`config.mk`:
```
export PLATFORM = ihp-sg13g2
export DESIGN_NAME = stat_readout_ctrl
export DESIGN_NICKNAME = d
export VERILOG_FILES = /design/src/rtl/stat_pkg.sv /design/src/rtl/stat_rotate_timer.sv /design/src/rtl/stat_readout_ctrl.sv
export SDC_FILE = /design/constraint.sdc
export NUM_CORES = 1
export LEC_CHECK = 0
export ABC_AREA = 1
export BUFFER_PORTS_ARGS = -buffer_cell sg13g2_buf_2
export CORE_ASPECT_RATIO = 0.7
export CORE_UTILIZATION = 50
export DETAILED_ROUTE_END_ITERATION = 10
export PLACE_DENSITY_LB_ADDON = 0.12
export SETUP_SLACK_MARGIN = 0.5
export SYNTH_ARGS = -nofsm -noshare
export SYNTH_HDL_FRONTEND = slang
export SYNTH_SLANG_ARGS = --single-unit
export TNS_END_PERCENT = 30
```
`constraint.sdc`:
```
create_clock -name clk -period 4.9 [get_ports clk]
set_clock_uncertainty 0.05 [all_clocks]
set_input_delay 0.49 -clock clk [delete_from_list [all_inputs] [get_ports clk]]
set_output_delay 0.49 -clock clk [all_outputs]
set_load 0.01 [all_outputs]
```
`src/rtl/stat_pkg.sv`:
```
// stat_pkg: state encoding, display selection codes and source mux helper for stat_readout_ctrl
package stat_pkg;
    typedef enum logic [1:0] {
        LIVE   = 2'd0,
        FROZEN = 2'd1,
        CLEAR  = 2'd2
    } state_t;

    localparam logic [1:0] SEL_TOTAL    = 2'd0;
    localparam logic [1:0] SEL_COBRANCH = 2'd1;
    localparam logic [1:0] SEL_UNBRANCH = 2'd2;
    localparam logic [1:0] SEL_PC       = 2'd3;

    function automatic logic [31:0] pick(input logic [1:0] sel, input logic [31:0] a, b, c, d);
        return sel == SEL_TOTAL ? a : sel == SEL_COBRANCH ? b : sel == SEL_UNBRANCH ? c : d;
    endfunction
endpackage

```
`src/rtl/stat_rotate_timer.sv`:
```
// stat_rotate_timer: counts while enabled and pulses expire on the last tick of each rotate period
module stat_rotate_timer #(
    parameter int ROTATE_TICKS = 50_000_000,
    parameter int TW = 26
) (
    input  logic clk,
    input  logic rst,
    input  logic enable,
    input  logic restart,
    output logic expire
);
    localparam logic [TW-1:0] LAST = TW'(ROTATE_TICKS - 1);
    logic [TW-1:0] cnt;
    assign expire = enable && cnt == LAST;
    always_ff @(posedge clk) begin
        if (rst || restart || !enable || expire)
            cnt <= '0;
        else
            cnt <= cnt + TW'(1);
    end
endmodule

```
`src/rtl/stat_readout_ctrl.sv`:
```
// stat_readout_ctrl: sequences statistic clear/freeze and multiplexes counters and PC onto the display bus
module stat_readout_ctrl
    import stat_pkg::*;
#(
    parameter int ROTATE_TICKS = 50_000_000,
    parameter int TW = 26
) (
    input  logic        clk,
    input  logic        rst,
    input  logic        halt,
    input  logic        btn_next,
    input  logic        btn_auto,
    input  logic        btn_clr,
    input  logic [31:0] total_cycle,
    input  logic [31:0] cobranch_cycle,
    input  logic [31:0] unbranch_cycle,
    input  logic [31:0] pc_value,
    output logic        stat_clr,
    output logic [31:0] disp_data,
    output logic [1:0]  disp_sel,
    output logic        frozen,
    output logic        auto_mode
);
    state_t state, state_nx;
    logic halt_d, halt_rise, expire;
    logic [31:0] snap_total, snap_cobranch, snap_unbranch, snap_pc;

    assign halt_rise = halt & ~halt_d;

    always_ff @(posedge clk) begin
        if (rst)
            state <= LIVE;
        else
            state <= state_nx;
    end

    // btn_clr outranks a freeze; CLEAR always falls back to LIVE
    always_comb begin
        state_nx = state == CLEAR ? LIVE :
                   btn_clr ? CLEAR :
                   (state == LIVE && halt_rise) ? FROZEN : state;
    end

    always_comb begin
        stat_clr = state == CLEAR;
        frozen   = state == FROZEN;
    end

    stat_rotate_timer #(.ROTATE_TICKS(ROTATE_TICKS), .TW(TW)) u_timer (
        .clk(clk),
        .rst(rst),
        .enable(auto_mode),
        .restart(btn_auto | btn_next),
        .expire(expire)
    );

    always_ff @(posedge clk) begin
        if (rst || state == CLEAR) begin
            snap_total    <= '0;
            snap_cobranch <= '0;
            snap_unbranch <= '0;
            snap_pc       <= '0;
        end else if (state_nx == FROZEN && state == LIVE) begin
            snap_total    <= total_cycle;
            snap_cobranch <= cobranch_cycle;
            snap_unbranch <= unbranch_cycle;
            snap_pc       <= pc_value;
        end
    end

    // a manual step coinciding with expiry still advances only once
    always_ff @(posedge clk) begin
        if (rst) begin
            halt_d    <= 1'b0;
            auto_mode <= 1'b0;
            disp_sel  <= SEL_TOTAL;
            disp_data <= '0;
        end else begin
            halt_d    <= halt;
            auto_mode <= auto_mode ^ btn_auto;
            disp_sel  <= disp_sel + {1'b0, btn_next | expire};
            disp_data <= frozen ? pick(disp_sel, snap_total, snap_cobranch, snap_unbranch, snap_pc)
                                : pick(disp_sel, total_cycle, cobranch_cycle, unbranch_cycle, pc_value);
        end
    end
endmodule

```
`ihp-sg13g2_excerpts/config.mk`:
```
# Some lines of ihp-sg13g2/config.mk
# The design's config.mk overrides what is set with ?=.
export DONT_USE_CELLS += \
sg13g2_lgcp_1 \
sg13g2_sighold \
sg13g2_slgcp_1 \
sg13g2_dfrbp_2
export MIN_ROUTING_LAYER    ?= Metal2
export MAX_ROUTING_LAYER    ?= Metal5
```
`ihp-sg13g2_excerpts/tech.lef`:
```
# Some lines of ihp-sg13g2/lef/sg13g2_tech.lef
LAYER Metal1
  TYPE ROUTING ;
  DIRECTION HORIZONTAL ;
  PITCH 0.42 ;
  WIDTH 0.16 ;
END Metal1
LAYER Metal2
  TYPE ROUTING ;
  DIRECTION VERTICAL ;
  PITCH 0.48 ;
  WIDTH 0.20 ;
END Metal2
LAYER Metal3
  TYPE ROUTING ;
  DIRECTION HORIZONTAL ;
  PITCH 0.42 ;
  WIDTH 0.20 ;
END Metal3
LAYER Metal4
  TYPE ROUTING ;
  DIRECTION VERTICAL ;
  PITCH 0.48 ;
  WIDTH 0.20 ;
END Metal4
LAYER Metal5
  TYPE ROUTING ;
  DIRECTION HORIZONTAL ;
  PITCH 0.42 ;
  WIDTH 0.20 ;
END Metal5
# Some lines of ihp-sg13g2/lef/sg13g2_stdcell.lef
SITE CoreSite
  CLASS CORE ;
  SIZE 0.48 BY 3.78 ;
END CoreSite
```
`ihp-sg13g2_excerpts/setRC.tcl`:
```
# Some lines of ihp-sg13g2/setRC.tcl
# kohm/um and pF/um, for estimates until the routed wires are extracted.
set_layer_rc -layer Metal2 -resistance 2.53519E-03 -capacitance 1.69121E-04
set_layer_rc -layer Metal3 -resistance 1.54329E-03 -capacitance 1.82832E-04
set_layer_rc -layer Metal4 -resistance 6.31424E-04 -capacitance 1.66454E-04
set_layer_rc -layer Metal5 -resistance 6.84051E-04 -capacitance 8.57431E-05
set_wire_rc -signal -resistance 2.07259E-03 -capacitance 1.73072E-04
set_wire_rc -clock -resistance 2.48603E-03 -capacitance 1.44812E-04
```
`ihp-sg13g2_excerpts/cells.lib`:
```
/* An excerpt, not the whole library; the values are those that the flow read. Cells: for some kinds
   of gate, the type with the most total area after synthesis (run 1). It also covers part of the
   worst setup path after synthesis (run 1). Some of that path's arcs have their delay table, with
   only the index points near the path's slews and loads. Everything else is left out. */
/* ihp-sg13g2/lib/sg13g2_stdcell_typ_1p20V_25C.lib */
library (sg13g2_stdcell_typ_1p20V_25C) {
  delay_model : table_lookup;
  capacitive_load_unit (1,pf);
  leakage_power_unit : "1pW";
  time_unit : "1ns";
  voltage_unit : "1V";
  nom_temperature : 25;
  nom_voltage : 1.2;
  operating_conditions (sg13g2_stdcell_typ_1p20V_25C) {
    process : 1;
    temperature : 25;
    voltage : 1.2;
  }
  lu_table_template (TIMING_DELAY_7x7ds1) {
    variable_1 : input_net_transition;
    variable_2 : total_output_net_capacitance;
  }
  cell (sg13g2_a21oi_1) {
    area : 9.072;
    cell_leakage_power : 114.477;
    pin (Y) {
      direction : "output";
      function : "!((A1*A2)+B1)";
      max_capacitance : 0.3;
    }
    pin (A1) {
      direction : "input";
      capacitance : 0.00301392;
    }
    pin (A2) {
      direction : "input";
      capacitance : 0.00304949;
    }
    pin (B1) {
      direction : "input";
      capacitance : 0.00287829;
    }
  }
  cell (sg13g2_buf_1) {
    area : 7.2576;
    cell_leakage_power : 110.317;
    pin (X) {
      direction : "output";
      function : "A";
      max_capacitance : 0.3;
    }
    pin (A) {
      direction : "input";
      capacitance : 0.00226339;
    }
  }
  cell (sg13g2_dfrbpq_1) {
    area : 48.9888;
    cell_leakage_power : 510.516;
    pin (Q) {
      direction : "output";
      function : "IQ";
      max_capacitance : 0.3;
      timing () {
        related_pin : "CLK";
        timing_sense : non_unate;
        timing_type : rising_edge;
        cell_rise (TIMING_DELAY_7x7ds1) {
          index_1 ("0.0186, 0.0966");
          index_2 ("0.001, 0.0234");
          values ( \
            "0.156312, 0.221556", \
            "0.193883, 0.259702" \
          );
        }
      }
    }
    pin (CLK) {
      direction : "input";
      capacitance : 0.00276968;
    }
    pin (D) {
      direction : "input";
      capacitance : 0.00141962;
    }
    pin (RESET_B) {
      direction : "input";
      capacitance : 0.00508666;
    }
    ff (IQ,IQN) {
      clear : "RESET_B'";
      clocked_on : "CLK";
      next_state : "D";
    }
  }
  cell (sg13g2_inv_1) {
    area : 5.4432;
    cell_leakage_power : 63.0032;
    pin (Y) {
      direction : "output";
      function : "!(A)";
      max_capacitance : 0.3;
    }
    pin (A) {
      direction : "input";
      capacitance : 0.00286745;
    }
  }
  cell (sg13g2_nand2b_2) {
    area : 14.5152;
    pin (Y) {
      direction : "output";
      function : "!(!A_N*B)";
      max_capacitance : 0.6;
      timing () {
        related_pin : "B";
        timing_sense : negative_unate;
        timing_type : combinational;
        cell_rise (TIMING_DELAY_7x7ds1) {
          index_1 ("0.0966, 0.174");
          index_2 ("0.001, 0.0468, 0.078");
          values ( \
            "0.0386663, 0.129232, 0.174052", \
            "0.0476274, 0.162803, 0.213004" \
          );
        }
      }
    }
    pin (A_N) {
      direction : "input";
      capacitance : 0.00219968;
    }
    pin (B) {
      direction : "input";
      capacitance : 0.00561566;
    }
  }
  cell (sg13g2_nand3_1) {
    area : 9.072;
    pin (Y) {
      direction : "output";
      function : "!(A*B*C)";
      max_capacitance : 0.3;
      timing () {
        related_pin : "A";
        timing_sense : negative_unate;
        timing_type : combinational;
        cell_fall (TIMING_DELAY_7x7ds1) {
          index_1 ("0.0186, 0.0966, 0.174, 0.3294, 0.6408");
          index_2 ("0.001, 0.0234");
          values ( \
            "0.0439296, 0.180243", \
            "0.0694206, 0.217081", \
            "0.0856332, 0.252329", \
            "0.108146, 0.311207", \
            "0.140848, 0.401689" \
          );
        }
      }
    }
    pin (A) {
      direction : "input";
      capacitance : 0.00287977;
    }
    pin (B) {
      direction : "input";
      capacitance : 0.00300949;
    }
    pin (C) {
      direction : "input";
      capacitance : 0.00297917;
    }
  }
  cell (sg13g2_nand4_1) {
    area : 10.8864;
    pin (Y) {
      direction : "output";
      function : "!(A*B*C*D)";
      max_capacitance : 0.3;
      timing () {
        related_pin : "A";
        timing_sense : negative_unate;
        timing_type : combinational;
        cell_fall (TIMING_DELAY_7x7ds1) {
          index_1 ("0.0186, 0.0966, 0.174");
          index_2 ("0.001, 0.0234");
          values ( \
            "0.0571422, 0.23621", \
            "0.0832838, 0.269501", \
            "0.101703, 0.302745" \
          );
        }
      }
    }
    pin (A) {
      direction : "input";
      capacitance : 0.00287103;
    }
    pin (B) {
      direction : "input";
      capacitance : 0.00301034;
    }
    pin (C) {
      direction : "input";
      capacitance : 0.00302907;
    }
    pin (D) {
      direction : "input";
      capacitance : 0.00299934;
    }
  }
  cell (sg13g2_nor2b_2) {
    area : 12.7008;
    pin (Y) {
      direction : "output";
      function : "!(A+!B_N)";
      max_capacitance : 0.6;
      timing () {
        related_pin : "B_N";
        timing_sense : positive_unate;
        timing_type : combinational;
        cell_rise (TIMING_DELAY_7x7ds1) {
          index_1 ("0.0186, 0.0966");
          index_2 ("0.001, 0.0468");
          values ( \
            "0.0785573, 0.213982", \
            "0.116584, 0.252127" \
          );
        }
      }
    }
    pin (A) {
      direction : "input";
      capacitance : 0.00567165;
    }
    pin (B_N) {
      direction : "input";
      capacitance : 0.00268047;
    }
  }
  cell (sg13g2_nor3_2) {
    area : 16.3296;
    pin (Y) {
      direction : "output";
      function : "!(A+B+C)";
      max_capacitance : 0.6;
      timing () {
        related_pin : "C";
        timing_sense : negative_unate;
        timing_type : combinational;
        cell_rise (TIMING_DELAY_7x7ds1) {
          index_1 ("0.0966, 0.174");
          index_2 ("0.001, 0.0468");
          values ( \
            "0.0695274, 0.282839", \
            "0.0837911, 0.313448" \
          );
        }
      }
    }
    pin (A) {
      direction : "input";
      capacitance : 0.00575969;
    }
    pin (B) {
      direction : "input";
      capacitance : 0.0057518;
    }
    pin (C) {
      direction : "input";
      capacitance : 0.00557185;
    }
  }
  cell (sg13g2_o21ai_1) {
    area : 9.072;
    cell_leakage_power : 126.64;
    pin (Y) {
      direction : "output";
      function : "!((A1+A2)*B1)";
      max_capacitance : 0.3;
    }
    pin (A1) {
      direction : "input";
      capacitance : 0.00337155;
    }
    pin (A2) {
      direction : "input";
      capacitance : 0.0033406;
    }
    pin (B1) {
      direction : "input";
      capacitance : 0.00320963;
    }
  }
}
```
# --- The excerpt's cells in the synthesized netlist (run 1) ---
synth_cells_by_type:
  columns: ["cell", "n", "total_area_um2"]
  rows:
  - ["dfrbpq_1", 192, 9405.8]
  - ["o21ai_1", 235, 2131.9]
  - ["a21oi_1", 224, 2032.1]
  - ["inv_1", 179, 974.3]
  - ["buf_1", 93, 675.0]
  - ["nand3_1", 52, 471.7]
  - ["nor3_2", 5, 81.6]
  - ["nand4_1", 5, 54.4]
  - ["nand2b_2", 2, 29.0]
  - ["nor2b_2", 2, 25.4]
  - ["other types (15)", 233, 1877.6]
  - ["all cells", 1222, 17759.1]

# --- Worst setup path after synthesis (run 1), arc by arc ---
# No wires, ideal clock.
synth_path_start:
  kind: "reg2reg"
  launch_clk_at_ns: 0.0000
synth_arcs:
  columns: ["cell", "pins", "edge_in_out", "input_transition_ns", "load_pF", "arc_delay_ns", "t_out_ns"]
  rows:
  - ["dfrbpq_1", "CLK->Q", "rise->rise", 0.0000, 0.0119, 0.1789, 0.1789]
  - ["nand3_1", "A->Y", "rise->fall", 0.0589, 0.0111, 0.1210, 0.2999]
  - ["nor3_2", "C->Y", "fall->rise", 0.1181, 0.0143, 0.1369, 0.4368]
  - ["nand4_1", "A->Y", "rise->fall", 0.1367, 0.0111, 0.1799, 0.6168]
  - ["nor3_2", "C->Y", "fall->rise", 0.1681, 0.0118, 0.1365, 0.7533]
  - ["nand4_1", "A->Y", "rise->fall", 0.1289, 0.0111, 0.1774, 0.9307]
  - ["nor3_2", "C->Y", "fall->rise", 0.1670, 0.0262, 0.2079, 1.1386]
  - ["nand3_1", "A->Y", "rise->fall", 0.2102, 0.0080, 0.1456, 1.2842]
  - ["nand2b_2", "B->Y", "fall->rise", 0.1188, 0.0027, 0.0449, 1.3291]
  - ["nor2b_2", "B_N->Y", "rise->rise", 0.0351, 0.0014, 0.0878, 1.4169]
synth_capture:
  arrival_time_ns: 1.4169
  required_ns: 4.7305
  slack_ns: 3.3136

==> results.toml, run 1 <==
[worst_setup_path]
timing.setup.critical_path_class = "reg2reg"
signal_arrival_time_at_the_worst_endpoint_ns = 2.18
crit_path_start_kind = "flop"
worst_r2r_startpoint = "u_timer.cnt[0]$_SDFF_PP0_"
critical_path_peak_fanout = 6
critPathRequiredTime_ns = 5.11
crit_end_element = "flop"
crit_start = "u_timer.cnt[0]$_SDFF_PP0_"

[pwr]
cell_internal_pwr_mw = 3.31
power_density_mw_per_mm2 = 180
peak_supply_drop_mv = 3.01
netSwitchingFraction_pct = 18.1
seq_power_share_pct = 55.6
net-switching-power_mw = 0.735
power_frac_clock_pct = 36.0
p_leak_nw = 877
combPwrFrac_pct = 8.4

[status]
status = "complete, but fails checks"
failed_checks = "max-fanout violations"

[floorplanning]
chipHeight_um = 193
core-area_sq_mm = 0.0348
die_width_um = 260
initial_core_util_pct = 51.0
die_area_sq_mm = 0.0501
ioPinCount = 171
fp-row-count = 41
number_of_tapcells = 0

[min_path]
worst_hold_class = "reg2reg"
timing.hold.worst.start = "u_timer.cnt[0]$_SDFF_PP0_"

[final_layout]
postLayoutCoreUtil_pct = 64.5
nNetsFinal = 1802
mostFrequentLayoutCell = "sg13g2_o21ai_1"
insertedDiodeCount = 0
syn_to_final_growth_pct = 26.3
layout.filler_cells = 1878
most-common-layout-cells = "sg13g2_o21ai_1 (235), sg13g2_a21oi_1 (224), sg13g2_dfrbpq_1 (192), sg13g2_tiehi (192), sg13g2_inv_1 (179)"
drive_above_1_share_pct = 13.9

[timing]
fin_tns_setup_ns = 0
worst-slew-pin-transition_ns = 0.347
final_period_minus_worst_setup_slack_ns = 1.98
report.final.slew_viol_count = 0
unrepaired_setup_endpoints_after_global_routing = "no"
finalCritPeriodShare_pct = 40.4
fmax_mhz = 506
hold_viol = 0
drv_fanout = 1
max_slew_margin_pct = 86.1
setup_failing_eps_final = 0

[clock_network]
numCtsBuffers = 49
tritoncts = "done"
h-tree-depth = 5
clk_latency_ns = 0.38
post_cts_resized = 0
clk_root_buffer_cell = "sg13g2_buf_8"
cts_hold_buffers = 0
clk_sinks = 192
worst_setup_hold_path_clk_slew_ns = 0.03
post_cts_setup_buffer_count = 0
max-clock-path-buffers = 3

[logic_synthesis]
postSynthAreaPerCell_sq_um = 14.5
synth_simple_gate_area_share_pct = 13.3
ys_seq_area_share_pct = 53.0
synth_warnings = 1
postSynthCellCount = 1222
synth_comb_area_leader = "compound AO/OA/AOI/OAI gates"
muxShareOfSynthArea_pct = 0
post_synth_num_cell_types = 25
synth_xor_xnor_area_share_pct = 0
post_synth_instance_area_sq_mm = 0.0178
synth-compound-area-share_pct = 24.3
synth-seq-cells = 192

[place]
io_buffers = 170
routabilityCongestion = 0.536
hpwl_um = 33300

[detailed_routing]
drc = 0
finalWirelength_um = 41200
drt_pass1_iterations = 4
detail_route.wl_per_cell_um = 24.8
vias_per_cell = 5.55
drt_first_iter_violations = 693
ant_nets = 0
routed-via-count = 9239

[global_routing]
grt_pass1_wl_um = 63500
grtUsageTotal_pct = 10.9
pin_count_of_the_biggest_net_entering_global_routing = 17
residual_overflow_from_global_routing = 0
first_global_vias = 9366
antenna_violations_before_repair = 0

[job]
maxCapViolations = 0
==> worst max-delay path, cell delays in order (launching register included) <==
cell and delay [ns]:
sg13g2_dfrbpq_1 0.20, sg13g2_nand3_1 0.17, sg13g2_nor3_2 0.19, sg13g2_nand4_1 0.26, sg13g2_nor3_2 0.18, sg13g2_nand4_1 0.23
sg13g2_nor3_2 0.26, sg13g2_nand3_1 0.18, sg13g2_nand2b_2 0.05, sg13g2_nor2b_2 0.09
==> synthesized netlist by cell type <==
cell type,n,area (sq um)
sg13g2_nor3_2,5,81.6
sg13g2_dfrbpq_1,192,9410
sg13g2_nand2b_1,10,90.7
sg13g2_a21oi_2,1,14.5
sg13g2_nor2b_2,2,25.4
sg13g2_nor2_2,1,10.9
sg13g2_nor2b_1,1,9.07
sg13g2_nor3_1,43,390
sg13g2_o21ai_1,235,2130
sg13g2_a22oi_1,7,75.9
sg13g2_nor2_1,71,515
sg13g2_nand2_1,86,624
sg13g2_a21o_1,4,50.8
sg13g2_inv_4,1,10.9
sg13g2_and3_1,1,12.7
sg13g2_and2_1,2,18.1
sg13g2_tiehi,1,7.26
sg13g2_buf_1,93,675
sg13g2_a221oi_1,1,14.5
sg13g2_a21oi_1,224,2030
sg13g2_inv_1,179,974
sg13g2_nor4_1,3,32.7
sg13g2_nand2b_2,2,29.0
sg13g2_nand4_1,5,54.4
sg13g2_nand3_1,52,472
==> power by group through the flow <==
stage | Combinational [mW] | Sequential [mW] | Clock [mW]
6_report | 0.341 | 2.25 | 1.46
5_1_grt | 0.383 | 2.25 | 1.54
4_1_cts | 0.338 | 2.25 | 1.47
3_5_place_dp | 0.336 | 2.27 | 0
3_3_place_gp | 0.331 | 2.27 | 0
2_1_floorplan | 0.183 | 2.27 | 0
==> per-stage QoR <==
stage	area (sq um)	setup slack (ns)	hold slack [ns]	power, mW	instances
final	22400	2.92	0.235	4.05	1666
after global routing	22400	2.69	0.219	4.18	1666
after CTS	22400	2.95	0.229	4.06	1666
after detailed placement	20900	2.82	0.228	2.60	1617
after global placement	20900	2.90	0.225	2.60	1617
after floorplan	19100	3.31	0.209	2.45	1413
==> layer usage <==
metal	part of all wire, %	up-vias	global-route usage, %	wire length (um)
Metal1	-	4916	-	-
Metal2	50	4118	26.0	20600
Metal3	48	196	18.6	19600
Metal4	2.3	9	0.0622	955
Metal5	0.15	-	0	62
==> sequential cells by signal, summed over array words and instances (netlist names) <==
name           flops
disp_data         32
snap_cobranch     32
snap_pc           32
snap_total        32
snap_unbranch     32
u_timer.cnt       26
disp_sel           2
state              2
auto_mode          1
halt_d             1
==> cell type report <==
cell class / count / area, sq um / area share (%)
Clock buffer: 49 / 1500 / 6.70
Tie cell: 192 / 1390 / 6.21
Timing Repair Buffer: 297 / 2460 / 11.0
Sequential cell: 192 / 9410 / 41.9
Multi-Input combinational cell: 756 / 6690 / 29.8
Inverter: 180 / 985 / 4.39
==> logic make-up after synthesis <==
group / Yosys count
flops: 192
other cells: 1
simple gates: 284
compound gates: 472
buf+inv: 273
==> final timing paths <==
kind / to / slack, ns / cells past startpoint
worst min-delay path: u_timer.cnt[0]$_SDFF_PP0_ / 0.23 / 1
worst min register to register: u_timer.cnt[0]$_SDFF_PP0_ / 0.23 / 1
worst max register to register: u_timer.cnt[25]$_SDFF_PP0_ / 2.92 / 9
worst max-delay path: u_timer.cnt[25]$_SDFF_PP0_ / 2.92 / 9
Power figures use the tool's default switching activity.
==> inputs of run 2 (changes only) <==
clock period = 1.7 ns   (was 4.9 ns; I/O delays follow)
==> run 2 against run 1 <==
  * The run ends with max-fanout violations, negative setup slack unresolved
  * Utilization is 15 points higher
  * Total power grew to 3.0 times the previous value
  * Setup slack worse by 3.0 ns
  * Fmax is 13% higher
  * Clock-buffer cell count is 1 higher
  * Sequential power grew to 2.9 times the previous value
  * Die area stayed put
  * Clock power grew to 2.9 times the previous value
  * Cell area is 24% higher
  * Critical path depth is 2 higher
  * Cell count is 15% higher
  * Sequential share of layout area is 8.0 points lower
  * Largest cell class unchanged
==> results.toml, run 2 (synthesized netlist as in run 1, its figures left out) <==
[status]
status = "complete, but fails checks"
failed_checks = "max-fanout violations, negative setup slack"

[worst_setup_path]
signal_arrival_time_at_the_worst_endpoint_ns = 1.94
crit_end_element = "flop"
timing.setup.critical_path_class = "reg2reg"
r2r_slack_ns = -0.04
worst_path_largest_cell_delay_ns = 0.20
critPathRequiredTime_ns = 1.90
crit_chain = "nand3_1 > nor3_2 > nand4_1 > nor3_2 > nand4_1 > nor3_2 > buf_8 > buf_1 > buf_8 > nor2_2 > nor3_2"
critical_path_peak_fanout = 5
cp_num_buf_inv = 3
cp_common_cell = "sg13g2_nor3_2"
path_delay_family = "simple AND/OR/NAND/NOR gates"
crit_path_start_kind = "flop"
timing.critical_path.slowest_stage_cell = "sg13g2_nand4_1"

[floorplanning]
chipHeight_um = 193
core-area_sq_mm = 0.0348
number_of_tapcells = 0
fp-row-count = 41
initial_core_util_pct = 51.0
die_width_um = 260
die_area_sq_mm = 0.0501
ioPinCount = 171

[final_layout]
syn_to_final_growth_pct = 56.6
stdcell_area_sq_mm = 0.0278
nNetsFinal = 2053
drive_above_1_share_pct = 24.3
mostFrequentLayoutCell = "sg13g2_o21ai_1"
postLayoutCoreUtil_pct = 79.9
insertedDiodeCount = 0
layoutNonFillerInstCount = 1918
most-common-layout-cells = "sg13g2_o21ai_1 (235), sg13g2_buf_2 (219), sg13g2_a21oi_1 (200)"

[timing]
fin_ws_ns = -0.0436
report.final.slew_viol_count = 0
drv_fanout = 1
final_period_minus_worst_setup_slack_ns = 1.74
setup_failing_eps_final = 6
worst_hold_slack_ns = 0.0689
worst-slew-pin-transition_ns = 0.289
unrepaired_setup_endpoints_after_global_routing = "yes"
fmax_mhz = 574
fin_tns_setup_ns = -0.112
finalCritPeriodShare_pct = 103
hold_viol = 0
max_slew_margin_pct = 88.5

[pwr]
total_power_mw = 12.2
power_density_mw_per_mm2 = 440
peak_supply_drop_mv = 7.13
p_leak_nw = 695

[clock_network]
numCtsBuffers = 49
tritoncts = "done"
h-tree-depth = 5
clk_latency_ns = 0.37
worst_setup_hold_path_clk_slew_ns = 0.03
clk_sinks = 192
clk_root_buffer_cell = "sg13g2_buf_8"
max-clock-path-buffers = 3

[global_routing]
pin_count_of_the_biggest_net_entering_global_routing = 17
metal2_usage_pct = 29.1
antenna_violations_before_repair = 0
grt_pass1_wl_um = 71000
residual_overflow_from_global_routing = 0
metal4_usage_pct = 0.293
first_global_vias = 10600
grt-busiest-layer = "Metal2"
grtUsageTotal_pct = 12.2
groute.layer.metal3.usage_pct = 20.3

[detailed_routing]
drc = 0
vias_per_cell = 5.67
routed-via-count = 10900
detail_route.wl_per_cell_um = 26.4
drt_first_iter_violations = 752
ant_nets = 0
finalWirelength_um = 50700
drt_pass1_iterations = 5

[place]
detailedPlace.worstSlack_ns = 0.0108
post_dp_cell_area_sq_mm = 0.0213
hpwl_um = 34300
placed_cells = 1644
routabilityCongestion = 0.524
io_buffers = 170

[min_path]
worst_hold_class = "in2reg"

[job]
maxCapViolations = 0
## run 2: changes by cell type in the layout (fill, tap and decap cells not counted), moves of 24 or more
cell	previous run	this run
sg13g2_buf_2	170	219
sg13g2_nor3_1	43	14
sg13g2_dlygate4sd3_1	0	132
sg13g2_buf_16	16	43
sg13g2_a21oi_1	224	200
sg13g2_buf_4	0	28
sg13g2_buf_8	33	64
sg13g2_nor3_2	5	34
sg13g2_a21oi_2	1	25
## run 2: timing repair
item	in CTS	in global routing
hold endpoints to repair	134	1
pin swaps	25	101
setup buffers	58	33
endpoints found under the setup margin	187	188
hold buffers	132	1
resized for setup	113	229
## run 2: final timing paths
kind,startpoint,end,depth (start not counted)
min,halt,state[0]$_SDFF_PP0_,5
max,u_timer.cnt[0]$_SDFF_PP0_,u_timer.cnt[19]$_SDFF_PP0_,11
min reg2reg,snap_unbranch[21]$_SDFFE_PP0P_,snap_unbranch[21]$_SDFFE_PP0P_,2
max reg2reg,u_timer.cnt[0]$_SDFF_PP0_,u_timer.cnt[19]$_SDFF_PP0_,11
## run 2: report_power, final
part / internal, mW / switching (mW)
logic: 0.713 / 0.785
clock network: 2.80 / 1.45
registers: 6.43 / 0.0635
total: 9.94 / 2.30
## run 2: worst register-to-register path: stages, from the launching register on
cell,delay [ns]
sg13g2_dfrbpq_2,0.19
sg13g2_nand3_1,0.14
sg13g2_nor3_2,0.14
sg13g2_nand4_1,0.19
sg13g2_nor3_2,0.14
sg13g2_nand4_1,0.20
sg13g2_nor3_2,0.16
sg13g2_buf_8,0.13
sg13g2_buf_1,0.09
sg13g2_buf_8,0.08
sg13g2_nor2_2,0.03
sg13g2_nor3_2,0.09
## run 2: final cells by class
class	count	area, sq um
multi-input combinational	756	7140
fill	1345	7010
tie	192	1390
inverter	180	1030
sequential	192	9420
clock buffer	50	1510
timing repair buffer	548	7320
## run 2: metal layers
layer	up-vias	share of wire, %	routed length, um
Metal1	5431	-	-
Metal2	5014	50	25600
Metal3	437	45	22600
Metal4	2	5.0	2550
Metal5	-	0.020	10
==> inputs of run 3 (changes only) <==
CTS_BUF_LIST = sg13g2_buf_8 sg13g2_buf_16   (was unset)
==> run 3 against run 2 <==
  * The run still ends with max-fanout violations, negative setup slack unresolved
  * Die area did not move
  * Global-route usage unchanged
  * Sequential share of layout area hardly changed
  * Cell area about the same
  * Cell count did not move
  * Flip-flop and latch count did not move
  * Critical path depth unchanged
  * Via count is 0.42% higher
==> results.toml, run 3 (synthesized netlist as in run 1, its figures left out) <==
[status]
status = "complete, but fails checks"
failed_checks = "max-fanout violations, negative setup slack"

[detailed_routing]
wl_metal3_um = 22600
metal4WireLength_um = 2710
ant_nets = 0
finalWirelength_um = 50700
drc = 0
drt_first_iter_violations = 718
vias_per_cell = 5.70
detail_route.wl_per_cell_um = 26.4
drt_pass1_iterations = 4
routed-via-count = 10900
metal2_length_um = 25400

[final_layout]
mostFrequentLayoutCell = "sg13g2_o21ai_1"
insertedDiodeCount = 0
syn_to_final_growth_pct = 56.6
nNetsFinal = 2053
layout.filler_cells = 1346
stdcell_area_sq_mm = 0.0278
register_area_sq_mm = 0.00942
most-common-layout-cells = "sg13g2_o21ai_1 (235), sg13g2_buf_2 (219), sg13g2_a21oi_1 (200)"
multi_input_comb_area_sq_mm = 0.00714
drive_above_1_share_pct = 24.3

[floorplanning]
initial_core_util_pct = 51.0
ioPinCount = 171
number_of_tapcells = 0
die_area_sq_mm = 0.0501
chipHeight_um = 193
fp-row-count = 41
core-area_sq_mm = 0.0348
die_width_um = 260

[pwr]
power_density_mw_per_mm2 = 440
total_power_mw = 12.2
p_leak_nw = 695
peak_supply_drop_mv = 7.14

[timing]
unrepaired_setup_endpoints_after_global_routing = "yes"
hold_viol = 0
fin_tns_setup_ns = -0.135
fin_ws_ns = -0.0460
max_slew_margin_pct = 88.4
worst-slew-pin-transition_ns = 0.290
drv_fanout = 1
setup_failing_eps_final = 7
report.final.slew_viol_count = 0
final_period_minus_worst_setup_slack_ns = 1.75
fmax_mhz = 573
worst_hold_slack_ns = 0.0691
finalCritPeriodShare_pct = 103

[global_routing]
pin_count_of_the_biggest_net_entering_global_routing = 17
grtUsageTotal_pct = 12.2
residual_overflow_from_global_routing = 0
antenna_violations_before_repair = 0
first_global_vias = 10600
grt_pass1_wl_um = 71000

[place]
post_dp_cell_area_sq_mm = 0.0213
hpwl_um = 34300
io_buffers = 170
routabilityCongestion = 0.524

[clock_network]
h-tree-depth = 5
numCtsBuffers = 49
worst_setup_hold_path_clk_slew_ns = 0.03
clk_sinks = 192
tritoncts = "done"
clk_latency_ns = 0.37
max-clock-path-buffers = 3
clk_root_buffer_cell = "sg13g2_buf_8"

[job]
maxCapViolations = 0

[worst_setup_path]
crit_path_start_kind = "flop"
signal_arrival_time_at_the_worst_endpoint_ns = 1.94
crit_end_element = "flop"
critPathRequiredTime_ns = 1.89
crit_start = "u_timer.cnt[0]$_SDFF_PP0_"
critical_path_peak_fanout = 5
timing.setup.critical_path_class = "reg2reg"
worst_r2r_startpoint = "u_timer.cnt[0]$_SDFF_PP0_"

[min_path]
worst_hold_class = "in2reg"
timing.hold.worst.start = "halt"
==> run 3: changes by cell type in the layout (fill, tap and decap cells not counted) <==
cell	before	now
sg13g2_buf_1	111	110
sg13g2_inv_1	168	169
==> run 3: report_power, final <==
group | switching (mW) | total, mW | internal [mW]
clock | 1.46 | 4.25 | 2.79
combinational | 0.784 | 1.50 | 0.713
sequential | 0.0637 | 6.49 | 6.43
total | 2.31 | 12.2 | 9.93
==> run 3: path summary, 6_finish.rpt <==
| path | to | slack [ns] | depth (start not counted) |
|---|---|---|---|
| max reg2reg | u_timer.cnt[19]$_SDFF_PP0_ | -0.05 | 11 |
| min | state[0]$_SDFF_PP0_ | 0.07 | 5 |
| min reg2reg | snap_unbranch[27]$_SDFFE_PP0P_ | 0.24 | 2 |
| max | u_timer.cnt[19]$_SDFF_PP0_ | -0.05 | 11 |
==> run 3: worst max-delay path, stage by stage (launching register included) <==
cell and delay (ns):
sg13g2_dfrbpq_2 0.19, sg13g2_nand3_1 0.13, sg13g2_nor3_2 0.14, sg13g2_nand4_1 0.20, sg13g2_nor3_2 0.13, sg13g2_nand4_1 0.19, sg13g2_nor3_2 0.17, sg13g2_buf_8 0.13
sg13g2_buf_1 0.09, sg13g2_buf_8 0.07, sg13g2_nor2_2 0.03, sg13g2_nor3_2 0.09
==> run 3: routing by layer <==
layer	global-route usage (%)	share of wire (%)	vias to the layer above
Metal1	-	-	5431
Metal2	29.1	50	5033
Metal3	20.3	44	460
Metal4	0.293	5.4	6
Metal5	0	0.091	-
==> run 3: timing repair <==
action | in CTS | in global routing
setup endpoints to repair | 187 | 188
setup buffers | 58 | 33
hold buffers | 132 | 1
pin swaps | 25 | 101
resized for setup | 113 | 229
hold endpoints to repair | 134 | 1
==> run 3: final cells by class <==
class	count	area share, %
clock buffers	49	5.41
clock inverters	1	0.0196
inverters	180	3.69
multi-input cells	756	25.7
flip-flops and latches	192	33.9
tie cells	192	5.01
repair buffers	548	26.3
==> run 3: stage by stage <==
| stage | worst slack (ns) | utilization [%] | std cells |
|---|---|---|---|
| global route | -0.122 | 79.9 | 1918 |
| CTS | 0.228 | 74.5 | 1884 |
| floorplan | 0.117 | - | 1413 |
| finish | -0.0460 | 79.9 | 1918 |
| global placement | 0.0648 | 61.1 | 1644 |
| detailed placement | 0.0108 | 61.1 | 1644 |
